Note: the PDK is modified. The flow below ran on IHP SG13G2 with a modified .lib file, in which the cells' delays, pin capacitances and power were randomly rescaled. The results are therefore not those of the original IHP SG13G2. The other PDK files (.lef, .gds, wire RC) are unchanged.

File: config.mk
export PLATFORM = ihp-sg13g2
export DESIGN_NAME = keypad_scanner
export DESIGN_NICKNAME = d
export VERILOG_FILES = /design/src/rtl/keypad_pkg.sv /design/src/rtl/keypad_sync.sv /design/src/rtl/keypad_scanner.sv
export SDC_FILE = /design/constraint.sdc
export NUM_CORES = 1
export LEC_CHECK = 0
export BUFFER_PORTS_ARGS = -buffer_cell sg13g2_buf_2
export CORE_ASPECT_RATIO = 2
export CORE_MARGIN = 25
export CORE_UTILIZATION = 40
export CTS_CLUSTER_DIAMETER = 200
export DETAILED_ROUTE_END_ITERATION = 8
export LIB_FILES = /design/modified/sg13g2_stdcell_typ_1p20V_25C.lib
export PLACE_DENSITY_LB_ADDON = 0.05
export SYNTH_ARGS = -nofsm -noshare
export SYNTH_HDL_FRONTEND = slang
export SYNTH_HIERARCHICAL = 1
export SYNTH_SLANG_ARGS = --single-unit
File: constraint.sdc
create_clock -name clock -period 1.9 [get_ports clock]
set_input_delay 0.38 -clock clock [delete_from_list [all_inputs] [get_ports clock]]
set_output_delay 0.38 -clock clock [all_outputs]
set_load 0.01 [all_outputs]
File: src/rtl/keypad_pkg.sv
`default_nettype none
// ============================================================================
// Module      : keypad_pkg
// Description : Shared types, column strobes and key map for keypad_scanner.
// Revision    : 1.0 - initial release
// ============================================================================
package keypad_pkg;

  typedef enum logic [1:0] {
    ST_SCAN     = 2'd0,
    ST_DEBOUNCE = 2'd1,
    ST_HELD     = 2'd2
  } state_e;

  typedef struct packed {
    logic       hit;
    logic [1:0] idx;
  } row_hit_t;

  localparam logic [3:0] C_COL0 = 4'b1110;
  localparam logic [3:0] C_COL1 = 4'b1101;
  localparam logic [3:0] C_COL2 = 4'b1011;
  localparam logic [3:0] C_COL3 = 4'b0111;

  function automatic logic [3:0] col_strobe(input logic [1:0] c);
    logic [3:0] s;
    case (c)
      2'd0:    s = C_COL0;
      2'd1:    s = C_COL1;
      2'd2:    s = C_COL2;
      default: s = C_COL3;
    endcase
    return s;
  endfunction

  // Only a single low row is a usable hit; multiple lows are treated as ghosting.
  function automatic row_hit_t decode_rows(input logic [3:0] rows);
    row_hit_t res;
    res = '0;
    case (rows)
      4'b1110: begin res.hit = 1'b1; res.idx = 2'd0; end
      4'b1101: begin res.hit = 1'b1; res.idx = 2'd1; end
      4'b1011: begin res.hit = 1'b1; res.idx = 2'd2; end
      4'b0111: begin res.hit = 1'b1; res.idx = 2'd3; end
      default: res = '0;
    endcase
    return res;
  endfunction

  function automatic logic [3:0] key_map(input logic [1:0] r, input logic [1:0] c);
    logic [3:0] k;
    case ({r, c})
      4'b00_00: k = 4'h1;
      4'b00_01: k = 4'h2;
      4'b00_10: k = 4'h3;
      4'b00_11: k = 4'hA;
      4'b01_00: k = 4'h4;
      4'b01_01: k = 4'h5;
      4'b01_10: k = 4'h6;
      4'b01_11: k = 4'hB;
      4'b10_00: k = 4'h7;
      4'b10_01: k = 4'h8;
      4'b10_10: k = 4'h9;
      4'b10_11: k = 4'hC;
      4'b11_00: k = 4'h0;
      4'b11_01: k = 4'hF;
      4'b11_10: k = 4'hE;
      default:  k = 4'hD;
    endcase
    return k;
  endfunction

endpackage
`default_nettype wire

File: src/rtl/keypad_sync.sv
`default_nettype none
// ============================================================================
// Module      : keypad_sync
// Description : 4-bit two-flop synchronizer, resets to all-high (no key).
// Revision    : 1.0 - initial release
// ============================================================================
module keypad_sync (
  input  logic       clock,
  input  logic       reset,
  input  logic [3:0] d_in,
  output logic [3:0] d_out
);

  logic [3:0] meta_q;
  logic [3:0] sync_q;

  always_ff @(posedge clock) begin
    if (reset) begin
      meta_q <= 4'b1111;
      sync_q <= 4'b1111;
    end else begin
      meta_q <= d_in;
      sync_q <= meta_q;
    end
  end

  assign d_out = sync_q;

endmodule
`default_nettype wire

File: src/rtl/keypad_scanner.sv
`default_nettype none
// ============================================================================
// Module      : keypad_scanner
// Description : 4x4 matrix keypad scanner with debounce; one hex code per
//               press. Define KEYPAD_REPEAT_EN for auto-repeat while held.
// Revision    : 1.0 - initial release
// ============================================================================
module keypad_scanner
  import keypad_pkg::*;
#(
  parameter int SCAN_DIV_BITS  = 17,
  parameter int DEBOUNCE_SCANS = 4,
  parameter int REPEAT_TICKS   = 64
) (
  input  logic       clock,
  input  logic       reset,
  input  logic [3:0] row,
  output logic [3:0] col,
  output logic [3:0] key_code,
  output logic       key_valid,
  output logic       key_held
);

  localparam logic [SCAN_DIV_BITS-1:0] C_DIV_ONE = {{(SCAN_DIV_BITS-1){1'b0}}, 1'b1};
  localparam logic [3:0]               C_DEB_LIMIT = 4'(DEBOUNCE_SCANS);

  if (SCAN_DIV_BITS < 3) begin : g_bad_div
    $error("SCAN_DIV_BITS must be at least 3");
  end
  if (DEBOUNCE_SCANS < 2 || DEBOUNCE_SCANS > 15) begin : g_bad_deb
    $error("DEBOUNCE_SCANS must be within 2..15");
  end
  if (REPEAT_TICKS < 1) begin : g_bad_rep
    $error("REPEAT_TICKS must be positive");
  end

  logic [3:0]               row_sync;
  row_hit_t                 row_hit;
  logic [SCAN_DIV_BITS-1:0] div_q, div_d;
  state_e                   state_q, state_d;
  logic [1:0]               col_idx_q, col_idx_d;
  logic [1:0]               row_lat_q, row_lat_d;
  logic [3:0]               deb_cnt_q, deb_cnt_d;
  logic [3:0]               rel_cnt_q, rel_cnt_d;
  logic [3:0]               key_code_q, key_code_d;
  logic                     key_valid_q, key_valid_d;
  logic                     key_held_q, key_held_d;
  logic                     tick;
  logic                     deb_match;
  logic                     deb_done;
  logic                     all_high;
  logic                     rel_done;
  logic                     rep_fire;

  keypad_sync u_sync (
    .clock (clock),
    .reset (reset),
    .d_in  (row),
    .d_out (row_sync)
  );

  assign row_hit   = decode_rows(row_sync);
  assign div_d     = div_q + C_DIV_ONE;
  // Tick is the last count before the divider wraps back to zero.
  assign tick      = &div_q;
  assign deb_match = row_hit.hit && (row_hit.idx == row_lat_q);
  assign deb_done  = tick && (state_q == ST_DEBOUNCE) && deb_match
                     && ((deb_cnt_q + 4'd1) == C_DEB_LIMIT);
  assign all_high  = (row_sync == 4'b1111);
  assign rel_done  = tick && (state_q == ST_HELD) && all_high
                     && ((rel_cnt_q + 4'd1) == C_DEB_LIMIT);

`ifdef KEYPAD_REPEAT_EN
  localparam int               C_REP_W     = $clog2(REPEAT_TICKS + 1);
  localparam logic [C_REP_W-1:0] C_REP_LIMIT = C_REP_W'(REPEAT_TICKS);
  localparam logic [C_REP_W-1:0] C_REP_ONE   = {{(C_REP_W-1){1'b0}}, 1'b1};

  logic [C_REP_W-1:0] rep_cnt_q, rep_cnt_d;

  assign rep_fire = tick && (state_q == ST_HELD) && !rel_done
                    && ((rep_cnt_q + C_REP_ONE) == C_REP_LIMIT);

  // Held at zero outside HELD so entry always restarts the interval.
  always_comb begin
    rep_cnt_d = rep_cnt_q;
    if (state_q != ST_HELD) begin
      rep_cnt_d = '0;
    end else if (tick) begin
      rep_cnt_d = rep_fire ? '0 : (rep_cnt_q + C_REP_ONE);
    end
  end

  always_ff @(posedge clock) begin
    if (reset) begin
      rep_cnt_q <= '0;
    end else begin
      rep_cnt_q <= rep_cnt_d;
    end
  end
`else
  assign rep_fire = 1'b0;
`endif

  always_ff @(posedge clock) begin
    if (reset) begin
      div_q       <= '0;
      state_q     <= ST_SCAN;
      col_idx_q   <= 2'd0;
      row_lat_q   <= 2'd0;
      deb_cnt_q   <= 4'd0;
      rel_cnt_q   <= 4'd0;
      key_code_q  <= 4'h0;
      key_valid_q <= 1'b0;
      key_held_q  <= 1'b0;
    end else begin
      div_q       <= div_d;
      state_q     <= state_d;
      col_idx_q   <= col_idx_d;
      row_lat_q   <= row_lat_d;
      deb_cnt_q   <= deb_cnt_d;
      rel_cnt_q   <= rel_cnt_d;
      key_code_q  <= key_code_d;
      key_valid_q <= key_valid_d;
      key_held_q  <= key_held_d;
    end
  end

  always_comb begin
    state_d   = state_q;
    col_idx_d = col_idx_q;
    row_lat_d = row_lat_q;
    deb_cnt_d = deb_cnt_q;
    rel_cnt_d = rel_cnt_q;
    if (tick) begin
      case (state_q)
        ST_SCAN: begin
          if (row_hit.hit) begin
            row_lat_d = row_hit.idx;
            deb_cnt_d = 4'd0;
            state_d   = ST_DEBOUNCE;
          end else begin
            col_idx_d = col_idx_q + 2'd1;
          end
        end
        ST_DEBOUNCE: begin
          if (deb_done) begin
            rel_cnt_d = 4'd0;
            state_d   = ST_HELD;
          end else if (deb_match) begin
            deb_cnt_d = deb_cnt_q + 4'd1;
          end else begin
            col_idx_d = col_idx_q + 2'd1;
            state_d   = ST_SCAN;
          end
        end
        ST_HELD: begin
          if (rel_done) begin
            rel_cnt_d = 4'd0;
            col_idx_d = col_idx_q + 2'd1;
            state_d   = ST_SCAN;
          end else if (all_high) begin
            rel_cnt_d = rel_cnt_q + 4'd1;
          end else begin
            rel_cnt_d = 4'd0;
          end
        end
        default: state_d = ST_SCAN;
      endcase
    end
  end

  always_comb begin
    key_code_d  = key_code_q;
    key_valid_d = 1'b0;
    key_held_d  = key_held_q;
    if (deb_done) begin
      key_code_d  = key_map(row_lat_q, col_idx_q);
      key_valid_d = 1'b1;
      key_held_d  = 1'b1;
    end
    if (rel_done) begin
      key_held_d = 1'b0;
    end
    if (rep_fire) begin
      key_valid_d = 1'b1;
    end
  end

  assign col       = col_strobe(col_idx_q);
  assign key_code  = key_code_q;
  assign key_valid = key_valid_q;
  assign key_held  = key_held_q;

endmodule
`default_nettype wire

File: ihp-sg13g2_excerpts/config.mk
# Some lines of ihp-sg13g2/config.mk
# A value set with ?= is a default, which the design's own settings replace.
export DONT_USE_CELLS += \
sg13g2_lgcp_1 \
sg13g2_sighold \
sg13g2_slgcp_1 \
sg13g2_dfrbp_2
export CORE_MARGIN ?= 17.5
export PLACE_DENSITY ?= 0.65
export MIN_ROUTING_LAYER    ?= Metal2
export MAX_ROUTING_LAYER    ?= Metal5
File: ihp-sg13g2_excerpts/tech.lef
# Some lines of ihp-sg13g2/lef/sg13g2_tech.lef
LAYER Metal2
  TYPE ROUTING ;
  DIRECTION VERTICAL ;
  PITCH 0.48 ;
  WIDTH 0.20 ;
END Metal2
LAYER Metal3
  TYPE ROUTING ;
  DIRECTION HORIZONTAL ;
  PITCH 0.42 ;
  WIDTH 0.20 ;
END Metal3
LAYER Metal4
  TYPE ROUTING ;
  DIRECTION VERTICAL ;
  PITCH 0.48 ;
  WIDTH 0.20 ;
END Metal4
LAYER Metal5
  TYPE ROUTING ;
  DIRECTION HORIZONTAL ;
  PITCH 0.42 ;
  WIDTH 0.20 ;
END Metal5
# Some lines of ihp-sg13g2/lef/sg13g2_stdcell.lef
SITE CoreSite
  CLASS CORE ;
  SIZE 0.48 BY 3.78 ;
END CoreSite
File: ihp-sg13g2_excerpts/setRC.tcl
# Some lines of ihp-sg13g2/setRC.tcl
# Resistance in kohm and capacitance in pF, per um of wire. Final timing uses extracted values instead.
set_layer_rc -layer Metal2 -resistance 2.53519E-03 -capacitance 1.69121E-04
set_layer_rc -layer Metal3 -resistance 1.54329E-03 -capacitance 1.82832E-04
set_layer_rc -layer Metal4 -resistance 6.31424E-04 -capacitance 1.66454E-04
set_layer_rc -layer Metal5 -resistance 6.84051E-04 -capacitance 8.57431E-05
set_wire_rc -signal -resistance 2.07259E-03 -capacitance 1.73072E-04
set_wire_rc -clock -resistance 2.48603E-03 -capacitance 1.44812E-04
File: ihp-sg13g2_excerpts/modified/cells.lib
/* modified .lib: these are not the original PDK's values */
/* An excerpt, not the whole library; the values are the modified ones that the flow read. Cells:
   for some kinds of gate, the type with the most total area after synthesis of the first run. Some
   cells of the worst setup path after synthesis of the first run are included. Some of that path's
   arcs have their delay table, with only the index points near the path's slews and loads. Where
   several tables fit an arc's edges, the slowest sets its delay; tables that set no delay on this
   path are left out. Further tables are examples, with their first few index points only.
   Everything else is left out. */
/* /design/modified/sg13g2_stdcell_typ_1p20V_25C.lib (modified) */
library (sg13g2_stdcell_typ_1p20V_25C) {
  delay_model : table_lookup;
  capacitive_load_unit (1,pf);
  leakage_power_unit : "1pW";
  time_unit : "1ns";
  voltage_unit : "1V";
  nom_voltage : 1.2;
  power_lut_template (POWER_7x7ds1) {
    variable_1 : input_transition_time;
    variable_2 : total_output_net_capacitance;
  }
  lu_table_template (TIMING_DELAY_7x7ds1) {
    variable_1 : input_net_transition;
    variable_2 : total_output_net_capacitance;
  }
  power_lut_template (passive_POWER_7x1ds1) {
    variable_1 : input_transition_time;
  }
  cell (sg13g2_a21oi_1) {
    area : 9.072;
    cell_leakage_power : 147.675;
    pin (Y) {
      direction : "output";
      function : "!((A1*A2)+B1)";
      timing () {
        related_pin : "A1";
        timing_sense : negative_unate;
        timing_type : combinational;
        cell_rise (TIMING_DELAY_7x7ds1) {
          index_1 ("0.0186, 0.0966, 0.174");
          index_2 ("0.001, 0.0234, 0.039");
          values ( \
            "0.0403428, 0.153685, 0.231113", \
            "0.0624771, 0.181599, 0.259392", \
            "0.0745935, 0.205069, 0.283852" \
          );
        }
      }
      internal_power () {
        related_pin : "B1";
        rise_power (POWER_7x7ds1) {
          index_1 ("0.0186, 0.0966, 0.174");
          index_2 ("0.001, 0.0234");
          values ( \
            "0.00284417, 0.00341164", \
            "0.00276878, 0.00309601", \
            "0.00296408, 0.00299893" \
          );
        }
      }
    }
    pin (A1) {
      direction : "input";
      capacitance : 0.00271253;
    }
    pin (A2) {
      direction : "input";
      capacitance : 0.00274454;
    }
    pin (B1) {
      direction : "input";
      capacitance : 0.00259046;
    }
  }
  cell (sg13g2_and2_1) {
    area : 9.072;
    cell_leakage_power : 211.919;
    pin (X) {
      direction : "output";
      function : "(A*B)";
      timing () {
        related_pin : "A";
        timing_sense : positive_unate;
        timing_type : combinational;
        cell_rise (TIMING_DELAY_7x7ds1) {
          index_1 ("0.0186, 0.0966");
          index_2 ("0.001, 0.0234");
          values ( \
            "0.0868497, 0.176957", \
            "0.129018, 0.220401" \
          );
        }
      }
    }
    pin (A) {
      direction : "input";
      capacitance : 0.00231373;
    }
    pin (B) {
      direction : "input";
      capacitance : 0.00230787;
    }
  }
  cell (sg13g2_buf_4) {
    area : 14.5152;
    pin (X) {
      direction : "output";
      function : "A";
      timing () {
        related_pin : "A";
        timing_sense : positive_unate;
        timing_type : combinational;
        cell_fall (TIMING_DELAY_7x7ds1) {
          index_1 ("0.0186, 0.0966");
          index_2 ("0.001, 0.0936");
          values ( \
            "0.0749335, 0.151975", \
            "0.119814, 0.198066" \
          );
        }
      }
    }
    pin (A) {
      direction : "input";
      capacitance : 0.00270257;
    }
  }
  cell (sg13g2_buf_8) {
    area : 23.5872;
    cell_leakage_power : 1059.82;
    pin (X) {
      direction : "output";
      function : "A";
    }
    pin (A) {
      direction : "input";
      capacitance : 0.00625302;
    }
  }
  cell (sg13g2_dfrbpq_1) {
    area : 48.9888;
    cell_leakage_power : 602.409;
    pin (Q) {
      direction : "output";
      function : "IQ";
      timing () {
        related_pin : "CLK";
        timing_sense : non_unate;
        timing_type : rising_edge;
        cell_rise (TIMING_DELAY_7x7ds1) {
          index_1 ("0.0186, 0.0966, 0.174");
          index_2 ("0.001, 0.0234, 0.039");
          values ( \
            "0.215711, 0.305747, 0.365523", \
            "0.267559, 0.358389, 0.418325", \
            "0.302982, 0.393645, 0.453566" \
          );
        }
      }
    }
    pin (CLK) {
      direction : "input";
      capacitance : 0.00304665;
      internal_power () {
        rise_power (passive_POWER_7x1ds1) {
          index_1 ("0.0186, 0.0966");
          values ( \
            "0.0079537, 0.00767556" \
          );
        }
      }
    }
    pin (D) {
      direction : "input";
      capacitance : 0.00156158;
    }
    pin (RESET_B) {
      direction : "input";
      capacitance : 0.00559533;
    }
    ff (IQ,IQN) {
      clear : "RESET_B'";
      clocked_on : "CLK";
      next_state : "D";
    }
  }
  cell (sg13g2_inv_1) {
    area : 5.4432;
    cell_leakage_power : 61.1131;
    pin (Y) {
      direction : "output";
      function : "!(A)";
      timing () {
        related_pin : "A";
        timing_sense : negative_unate;
        timing_type : combinational;
        cell_rise (TIMING_DELAY_7x7ds1) {
          index_1 ("0.0186, 0.0966, 0.174");
          index_2 ("0.001, 0.0234");
          values ( \
            "0.0176856, 0.0730113", \
            "0.0342567, 0.109546", \
            "0.042535, 0.138486" \
          );
        }
      }
    }
    pin (A) {
      direction : "input";
      capacitance : 0.00306817;
    }
  }
  cell (sg13g2_mux2_1) {
    area : 18.144;
    cell_leakage_power : 290.68;
    pin (X) {
      direction : "output";
      function : "(!S*A0)+(S*A1)";
      timing () {
        related_pin : "S";
        timing_sense : negative_unate;
        timing_type : combinational;
        when : "(A0 * !A1)";
        cell_fall (TIMING_DELAY_7x7ds1) {
          index_1 ("0.0966, 0.174, 0.3294");
          index_2 ("0.001, 0.0234");
          values ( \
            "0.201231, 0.278456", \
            "0.226121, 0.303209", \
            "0.261825, 0.339023" \
          );
        }
      }
    }
    pin (A0) {
      direction : "input";
      capacitance : 0.00222444;
    }
    pin (A1) {
      direction : "input";
      capacitance : 0.00230769;
    }
    pin (S) {
      direction : "input";
      capacitance : 0.00404025;
    }
  }
  cell (sg13g2_nand2b_1) {
    area : 9.072;
    cell_leakage_power : 169.776;
    pin (Y) {
      direction : "output";
      function : "!(!A_N*B)";
    }
    pin (A_N) {
      direction : "input";
      capacitance : 0.00239913;
    }
    pin (B) {
      direction : "input";
      capacitance : 0.00323715;
    }
  }
  cell (sg13g2_nand4_1) {
    area : 10.8864;
    pin (Y) {
      direction : "output";
      function : "!(A*B*C*D)";
      timing () {
        related_pin : "B";
        timing_sense : negative_unate;
        timing_type : combinational;
        cell_fall (TIMING_DELAY_7x7ds1) {
          index_1 ("0.0186, 0.0966, 0.174");
          index_2 ("0.001, 0.0234");
          values ( \
            "0.0740721, 0.259166", \
            "0.100989, 0.292474", \
            "0.120157, 0.324059" \
          );
        }
      }
    }
    pin (A) {
      direction : "input";
      capacitance : 0.003072;
    }
    pin (B) {
      direction : "input";
      capacitance : 0.00322106;
    }
    pin (C) {
      direction : "input";
      capacitance : 0.0032411;
    }
    pin (D) {
      direction : "input";
      capacitance : 0.00320929;
    }
  }
  cell (sg13g2_nor2_1) {
    area : 7.2576;
    cell_leakage_power : 91.2159;
    pin (Y) {
      direction : "output";
      function : "!(A+B)";
      internal_power () {
        related_pin : "B";
        rise_power (POWER_7x7ds1) {
          index_1 ("0.0186, 0.0966, 0.174");
          index_2 ("0.001, 0.0234");
          values ( \
            "0.00218997, 0.00259958", \
            "0.00210819, 0.00235125", \
            "0.00225926, 0.00232957" \
          );
        }
      }
    }
    pin (A) {
      direction : "input";
      capacitance : 0.00304068;
    }
    pin (B) {
      direction : "input";
      capacitance : 0.00291906;
    }
  }
  cell (sg13g2_nor4_2) {
    area : 21.7728;
    pin (Y) {
      direction : "output";
      function : "!(A+B+C+D)";
      timing () {
        related_pin : "D";
        timing_sense : negative_unate;
        timing_type : combinational;
        cell_rise (TIMING_DELAY_7x7ds1) {
          index_1 ("0.0186, 0.0966");
          index_2 ("0.001, 0.0468");
          values ( \
            "0.0684925, 0.373905", \
            "0.0951909, 0.402084" \
          );
        }
      }
    }
    pin (A) {
      direction : "input";
      capacitance : 0.00575888;
    }
    pin (B) {
      direction : "input";
      capacitance : 0.00571716;
    }
    pin (C) {
      direction : "input";
      capacitance : 0.00567206;
    }
    pin (D) {
      direction : "input";
      capacitance : 0.00553397;
    }
  }
  cell (sg13g2_o21ai_1) {
    area : 9.072;
    cell_leakage_power : 170.964;
    pin (Y) {
      direction : "output";
      function : "!((A1+A2)*B1)";
      timing () {
        related_pin : "A1";
        timing_sense : negative_unate;
        timing_type : combinational;
        cell_rise (TIMING_DELAY_7x7ds1) {
          index_1 ("0.0186, 0.0966, 0.174");
          index_2 ("0.001, 0.0234, 0.039");
          values ( \
            "0.0768677, 0.257171, 0.380632", \
            "0.109651, 0.294437, 0.418223", \
            "0.130967, 0.32633, 0.450569" \
          );
        }
      }
    }
    pin (A1) {
      direction : "input";
      capacitance : 0.00350641;
    }
    pin (A2) {
      direction : "input";
      capacitance : 0.00347422;
    }
    pin (B1) {
      direction : "input";
      capacitance : 0.00333802;
    }
  }
  cell (sg13g2_or2_1) {
    area : 9.072;
    cell_leakage_power : 175.789;
    pin (X) {
      direction : "output";
      function : "(A+B)";
    }
    pin (A) {
      direction : "input";
      capacitance : 0.001975;
    }
    pin (B) {
      direction : "input";
      capacitance : 0.0018377;
    }
  }
  cell (sg13g2_or4_1) {
    area : 14.5152;
    pin (X) {
      direction : "output";
      function : "(A+B+C+D)";
      timing () {
        related_pin : "B";
        timing_sense : positive_unate;
        timing_type : combinational;
        cell_fall (TIMING_DELAY_7x7ds1) {
          index_1 ("0.0186, 0.0966, 0.174");
          index_2 ("0.001, 0.0234");
          values ( \
            "0.168632, 0.24948", \
            "0.193301, 0.274295", \
            "0.211721, 0.293282" \
          );
        }
      }
    }
    pin (A) {
      direction : "input";
      capacitance : 0.00207028;
    }
    pin (B) {
      direction : "input";
      capacitance : 0.00199772;
    }
    pin (C) {
      direction : "input";
      capacitance : 0.00197151;
    }
    pin (D) {
      direction : "input";
      capacitance : 0.00190583;
    }
  }
  cell (sg13g2_tiehi) {
    area : 7.2576;
    cell_leakage_power : 62.7114;
    pin (L_HI) {
      direction : "output";
      function : "1";
    }
  }
  cell (sg13g2_xor2_1) {
    area : 14.5152;
    cell_leakage_power : 232.869;
    pin (X) {
      direction : "output";
      function : "(A^B)";
      timing () {
        related_pin : "A";
        timing_sense : non_unate;
        timing_type : combinational;
        cell_rise (TIMING_DELAY_7x7ds1) {
          index_1 ("0.0186, 0.0966");
          index_2 ("0.001, 0.0234");
          values ( \
            "0.060488, 0.196387", \
            "0.0899598, 0.23048" \
          );
        }
      }
    }
    pin (A) {
      direction : "input";
      capacitance : 0.00551546;
    }
    pin (B) {
      direction : "input";
      capacitance : 0.00493019;
    }
  }
}
(results with the modified .lib)
### Cells and area after synthesis of the first run, for the excerpt's cell types

Cells by type:

| cell type | count | total area (µm²) |
|---|---|---|
| dfrbpq_1 | 45 | 2204.5 |
| nor2_1 | 35 | 254.0 |
| a21oi_1 | 21 | 190.5 |
| o21ai_1 | 19 | 172.4 |
| nand2b_1 | 18 | 163.3 |
| xor2_1 | 10 | 145.2 |
| nand4_1 | 11 | 119.8 |
| buf_8 | 5 | 117.9 |
| or2_1 | 10 | 90.7 |
| inv_1 | 13 | 70.8 |
| or4_1 | 4 | 58.1 |
| mux2_1 | 3 | 54.4 |
| buf_4 | 3 | 43.5 |
| nor4_2 | 2 | 43.5 |
| and2_1 | 3 | 27.2 |
| tiehi | 2 | 14.5 |
| types not in the excerpt (18) | 84 | 841.8 |
| total | 288 | 4612.2 |

### Worst setup path after synthesis of the first run, arc by arc

Ideal clock, no wire load.

| start of the path | value |
|---|---|
| kind | reg2reg |
| clock arrival at the launching flip-flop | 0.0000 ns |

Arc by arc:

| cell type | arc | edge in and out | input slew (ns) | load (pF) | cell delay (ns) |
|---|---|---|---|---|---|
| dfrbpq_1 | CLK -> Q | rise -> rise | 0.0000 | 0.0185 | 0.2737 |
| nand4_1 | B -> Y | rise -> fall | 0.1166 | 0.0050 | 0.1407 |
| or4_1 | B -> X | fall -> fall | 0.1066 | 0.0114 | 0.2335 |
| nand2b_1 | A_N -> Y | fall -> fall | 0.0643 | 0.0026 | 0.0919 |
| buf_4 | A -> X | fall -> fall | 0.0396 | 0.0301 | 0.1113 |
| nor4_2 | D -> Y | fall -> rise | 0.0458 | 0.0264 | 0.2475 |
| mux2_1 | S -> X | rise -> fall | 0.3106 | 0.0022 | 0.2618 |
| nor2b_1 | B_N -> Y | fall -> fall | 0.0397 | 0.0016 | 0.0763 |

| end of the path | value |
|---|---|
| arrival | 1.4367 ns |
| required time | 1.7364 ns |
| setup slack | 0.2997 ns |

(results with the modified .lib)
==> results of run 1 <==
-- cell families after synthesis --
group / synth area share
and+or+nand+nor: 0.280
AOI/OAI and AO/OA: 0.0995
DFF: 0.478
buffers and inverters: 0.0677
xor gates and xnor gates: 0.0598
muxes: 0.0118
other: 0.00315
-- area by class of cell --
| cell class | count | area (um^2) |
|---|---|---|
| Clock buffer | 9 | 212 |
| Multi-Input combinational cell | 210 | 2080 |
| Tie cell | 45 | 327 |
| Inverter | 13 | 70.8 |
| Fill cell | 692 | 5940 |
| Clock inverter | 3 | 16.3 |
| Sequential cell | 45 | 2200 |
| Timing Repair Buffer | 31 | 252 |
-- how the worst min path moves through the flow --
stage	to	startpoint	depth (start not counted)
after floorplan	u_sync/d_out[0]	u_sync/meta_q[0]	1
after global placement	u_sync/d_out[0]	u_sync/meta_q[0]	1
after detailed placement	u_sync/d_out[0]	u_sync/meta_q[0]	1
after CTS	u_sync/meta_q[1]	row[1]	2
after global routing	u_sync/meta_q[1]	row[1]	2
final	u_sync/d_out[0]	u_sync/meta_q[0]	1
-- power groups by stage --
stage / Sequential (uW) / Combinational, uW / Clock [uW]
floorplan: 933 / 51.6 / 0
global placement: 938 / 57.6 / 0
detailed placement: 939 / 57.4 / 0
CTS: 928 / 57.8 / 578
global route: 929 / 66.8 / 621
finish: 929 / 58.4 / 557
-- layer usage --
metal,part of all wire,routed length (um)
Metal2,0.65,4880
Metal3,0.33,2460
Metal4,0.019,145
Metal5,0.00080,6
-- Yosys cell counts (3+ instances only) --
cell | n | area share
buf_4 | 3 | 0.0094
nor2b_1 | 4 | 0.0079
or4_1 | 4 | 0.013
buf_8 | 5 | 0.026
buf_2 | 4 | 0.0079
or2_1 | 10 | 0.020
nand3_1 | 10 | 0.020
a21oi_1 | 21 | 0.041
buf_1 | 6 | 0.0094
nor2_1 | 35 | 0.055
dfrbpq_1 | 45 | 0.48
nor4_1 | 3 | 0.0071
nand2b_1 | 18 | 0.035
inv_1 | 13 | 0.015
and2_1 | 3 | 0.0059
nand3b_1 | 3 | 0.0083
nand2_1 | 18 | 0.028
xnor2_1 | 9 | 0.028
xor2_1 | 10 | 0.031
nor3_1 | 11 | 0.022
o21ai_1 | 19 | 0.037
a221oi_1 | 5 | 0.016
mux2_1 | 3 | 0.012
nand4_1 | 11 | 0.026
-- flip-flops by register name, summed over array words and instances, names as in the netlist --
signal / flops
key_held: 1
col_idx_q: 2
row_lat_q: 2
u_sync/d_out: 4
key_valid: 1
key_code: 4
div_q: 17
state_q: 2
rel_cnt_q: 4
u_sync/meta_q: 4
deb_cnt_q: 4
-- per-stage QoR --
step | util | hold WS (ns) | worst slack, ns | area (um^2) | power [uW]
after floorplan | - | 0.341 | 0.300 | 4920 | 985
after global placement | 0.444 | 0.343 | 0.199 | 4940 | 996
after detailed placement | 0.444 | 0.345 | 0.172 | 4940 | 996
after CTS | 0.465 | 0.358 | 0.157 | 5160 | 1560
after global routing | 0.465 | 0.352 | 0.0226 | 5170 | 1620
final | 0.465 | 0.358 | 0.208 | 5170 | 1540
==> impl_metrics.tcl, run 1 <==
set metrics [dict create \
    status "finished clean" \
    synth_ff_type "dfrbpq_1" \
    drc_errors 0 \
    num_vias 2038 \
    cp_cell_sequence "nand4_1 -> or4_1 -> nand2b_1 -> buf_1 -> or2_2 -> or4_1 -> o21ai_1" \
    syn_inst 288 \
    final_antenna_net_count 0 \
    nets 361 \
    reg2reg_slack_ns 0.21 \
    grt_pass1_vias 1932 \
    ioPinCount 16 \
    critPathTopFamily "simple AND/OR/NAND/NOR gates" \
    fmax_ghz 0.591 \
    taps 0 \
    crit_path_end_kind "register" \
    drv_fanout 0 \
    fin_worst_skew_ns 0.00420 \
    slowest_stage "dfrbpq_1" \
    ys_warn_count 4 \
    rows 39 \
    layout-drive-gt1-share 0.0927 \
    arrival_ns 1.72 \
    hold_buffers 0 \
    clock_latency_ns 0.20 \
    worstMarginPinSlew_ns 0.351 \
    metal3_usage 0.0497 \
    core-area_um2 11100 \
    grt_pass1_wl_um 12400 \
    antenna_found_initial 0 \
    area_delta_synth_final_pct 12.0 \
    viasPerCell 5.72 \
    die_h_um 202 \
    path_common_cell "or4_1" \
    avgSynthCellArea_um2 16.0 \
    overflow 0 \
    grt.metal2_usage 0.135 \
    p_clk_frac 0.361 \
    grt_max_degree 9 \
    drt-total-wl_um 7490 \
    place_congestion 0.501 \
    maxCapViolations 0 \
    setup_viol 0 \
    cts_setup_buffers 0 \
    p_int_uw 1260 \
    critPathRequiredTime_ns 1.93 \
    placed_cells_incl_taps 344 \
    firstDrtPassIters 4 \
    yosysUniqueCellTypes 34 \
    wl_per_cell_um 21.0 \
    cp.depth 7 \
    ys_seq_area_frac 0.478 \
    cp-start-kind "register" \
    dieArea_um2 25400 \
    crit_start "div_q[11]" \
    timing.rr.start "div_q[11]" \
    die_w_um 126 \
    io_buffers 15 \
    cts.repair.resized 0 \
    ff2ff_path_depth 7 \
    clk_pin_slew_worst_paths_ns 0.04 \
    cp.buffers_inverters 1 \
    cts_buffer_depth 2 \
    endpoint "deb_cnt_q[2]" \
    finalMaxSlewViolations 0 \
    num_antenna_cells 0 \
    cts_buffers 9 \
    leakage_uw 0.427 \
    clock_sinks 45 \
    final_cells 356 \
    relSlewSlack 0.860 \
    rsz0062_at_grt "no" \
    critical_path_peak_fanout 8 \
    seqPwrFrac 0.602 \
    synth_seq_cells 45 \
    finalHoldViolations 0 \
    netlist_area_um2 4610 \
    gr-usage-metal4 0 \
    r2r_end "deb_cnt_q[2]" \
    tritoncts "built" \
    h-tree-depth 3 \
    final_cell_mix "dfrbpq_1, tiehi, nor2_1" \
    gr-max-usage-layer "Metal2" \
    drt_iter0_markers 119 \
    dpl.hpwl_um 5890 \
    power.switching_uw 281 \
    period_needed_ns 1.69 \
    critPathMaxStageDelay_ns 0.32 \
    ctsRootBufferMaster "buf_8" \
    min_period_over_period 0.891 \
    worstHoldPathType "reg2reg" \
    p_sw_frac 0.182 \
    grtUsageTotal 0.0439 \
    p_comb_frac 0.038 \
    power.density_nw_per_um2 299 \
    start_util 0.415 \
    finalSetupTns_ns 0 \
    peakVddDrop_v 0.00317 \
    criticalPathCategory "reg2reg" \
]
Note: power is estimated with default switching activity, not from simulation.
==> run 2, diff against run 1 <==
--- a/config.mk
+++ b/config.mk
@@ -13,6 +13,7 @@
 export DETAILED_ROUTE_END_ITERATION = 8
 export LIB_FILES = /design/modified/sg13g2_stdcell_typ_1p20V_25C.lib
 export PLACE_DENSITY_LB_ADDON = 0.05
+export RECOVER_POWER = 25
 export SYNTH_ARGS = -nofsm -noshare
 export SYNTH_HDL_FRONTEND = slang
 export SYNTH_HIERARCHICAL = 1
==> constraint.sdc (replaced) <==
create_clock -name clock -period 2.09 [get_ports clock]
set_input_delay 0.418 -clock clock [delete_from_list [all_inputs] [get_ports clock]]
set_output_delay 0.418 -clock clock [all_outputs]
set_load 0.01 [all_outputs]
(results with the modified .lib)
==> run 2 against run 1 <==
- routed wire length is 2.4% lower
- maximum frequency is 4.1% lower
- clock power is 8.1% lower
- critical endpoint is now rel_cnt_q[2]
- highest routed layer is now Metal4
==> impl_metrics.tcl, run 2 (synthesis gave the netlist of run 1 again) <==
set metrics [dict create \
    status "finished clean" \
    wl_per_cell_um 20.6 \
    drt-total-wl_um 7310 \
    r2r_end "rel_cnt_q[2]" \
    ioPinCount 16 \
    overflow 0 \
    endpoint "rel_cnt_q[2]" \
    hold_buffers 0 \
    final_antenna_net_count 0 \
    num_vias 1949 \
    top_register "div_q" \
    taps 0 \
    crit_start "div_q[11]" \
    start_util 0.415 \
    placed_area_um2 4930 \
    fillers 691 \
    power.density_nw_per_um2 273 \
    fmax_ghz 0.567 \
    timing.rr.start "div_q[11]" \
    crit_path_end_kind "register" \
    h-tree-depth 3 \
    io_buffers 15 \
    grt_pass1_wl_um 11900 \
    tritoncts "built" \
    cts_buffers 9 \
    multi_input_area_um2 2080 \
    cts.repair.resized 0 \
    nets 360 \
    maxCapViolations 0 \
    drv_fanout 0 \
    final_cell_area_um2 5150 \
    clock_latency_ns 0.21 \
    min_period_over_period 0.844 \
    final_cell_mix "dfrbpq_1, tiehi, nor2_1" \
    setup_ws_ns 0.326 \
    die_h_um 202 \
    ctsRootBufferMaster "buf_8" \
    worstMarginPinSlew_ns 0.333 \
    largest_reg_flops 17 \
    critPathRequiredTime_ns 2.11 \
    grt_pass1_vias 1971 \
    critical_path_peak_fanout 8 \
    period_needed_ns 1.76 \
    place_congestion 0.499 \
    ff2ff_path_depth 7 \
    finalMaxSlewViolations 0 \
    criticalPathCategory "reg2reg" \
    drt_iter0_markers 126 \
    pre_cts_ws_ns 0.328 \
    firstDrtPassIters 4 \
    leakage_uw 0.427 \
    fin_worst_skew_ns 0.00544 \
    peakVddDrop_v 0.00300 \
    core-area_um2 11100 \
    rows 39 \
    wl_metal3_um 2500 \
    wl_metal2_um 4620 \
    register_area_um2 2200 \
    drc_errors 0 \
    dieArea_um2 25400 \
    die_w_um 126 \
    num_antenna_cells 0 \
    wl_metal4_um 197 \
    cp-start-kind "register" \
    worstHoldPathType "reg2reg" \
    relSlewSlack 0.867 \
    layout-drive-gt1-share 0.0817 \
    clock_sinks 45 \
    grtUsageTotal 0.0427 \
    rsz0062_at_grt "no" \
    clk_pin_slew_worst_paths_ns 0.04 \
    area_delta_synth_final_pct 11.7 \
    finalHoldViolations 0 \
    setup_viol 0 \
    reg2reg_slack_ns 0.33 \
    cts_setup_buffers 0 \
    grt_max_degree 9 \
    arrival_ns 1.79 \
    viasPerCell 5.49 \
    cts_buffer_depth 2 \
    dpl.hpwl_um 5620 \
    antenna_found_initial 0 \
    finalSetupTns_ns 0 \
]
## run 2: cell count changes in the layout (fill, tap and decap cells not counted)
cell,before,now
nor2b_2,1,0
buf_1,16,18
nor2b_1,3,4
buf_2,15,12
## run 2: layer usage
| layer | up-vias | GRT usage | part of all wire |
|---|---|---|---|
| Metal5 | - | 0 | 0 |
| Metal2 | 828 | 0.122 | 0.63 |
| Metal3 | 24 | 0.0554 | 0.34 |
| Metal1 | 1097 | - | - |
| Metal4 | 0 | 0.000713 | 0.027 |
## run 2: layout make-up
| class | instances | share of cell area |
|---|---|---|
| clock buffers | 9 | 0.0412 |
| clock inverters | 3 | 0.00317 |
| inverters | 13 | 0.0137 |
| multi-input cells | 210 | 0.404 |
| flip-flops and latches | 45 | 0.428 |
| tie cells | 45 | 0.0634 |
| repair buffers | 30 | 0.0465 |
## run 2: worst min-delay path by stage
stage                           startpoint              end  cells after the start
after floorplan           u_sync/meta_q[0]  u_sync/d_out[0]                      1
after global placement    u_sync/meta_q[1]  u_sync/d_out[1]                      1
after detailed placement  u_sync/meta_q[2]  u_sync/d_out[2]                      1
after CTS                 u_sync/meta_q[2]  u_sync/d_out[2]                      1
after global routing      u_sync/meta_q[3]  u_sync/d_out[3]                      1
final                     u_sync/meta_q[3]  u_sync/d_out[3]                      1
## run 2: metrics by stage
step | instances | util | total power, uW | hold WS (ns)
2_1_floorplan | 331 | - | 896 | 0.341
3_3_place_gp | 343 | 0.444 | 905 | 0.343
3_5_place_dp | 343 | 0.444 | 905 | 0.344
4_1_cts | 355 | 0.464 | 1430 | 0.360
5_1_grt | 355 | 0.464 | 1470 | 0.371
6_report | 355 | 0.464 | 1410 | 0.359
## run 2: worst max-delay path, cell delays in order, from the launching register on
cell and delay [ns]:
dfrbpq_1 0.31, nand4_1 0.18, or4_1 0.26, nand2b_1 0.15, buf_1 0.21, nor2b_1 0.20, nand4_1 0.16, a221oi_1 0.12
## run 2: where the power goes
group	switching, uW	internal, uW
combinational	32.8	18.6
clock	219	292
sequential	7.82	837
total	260	1150
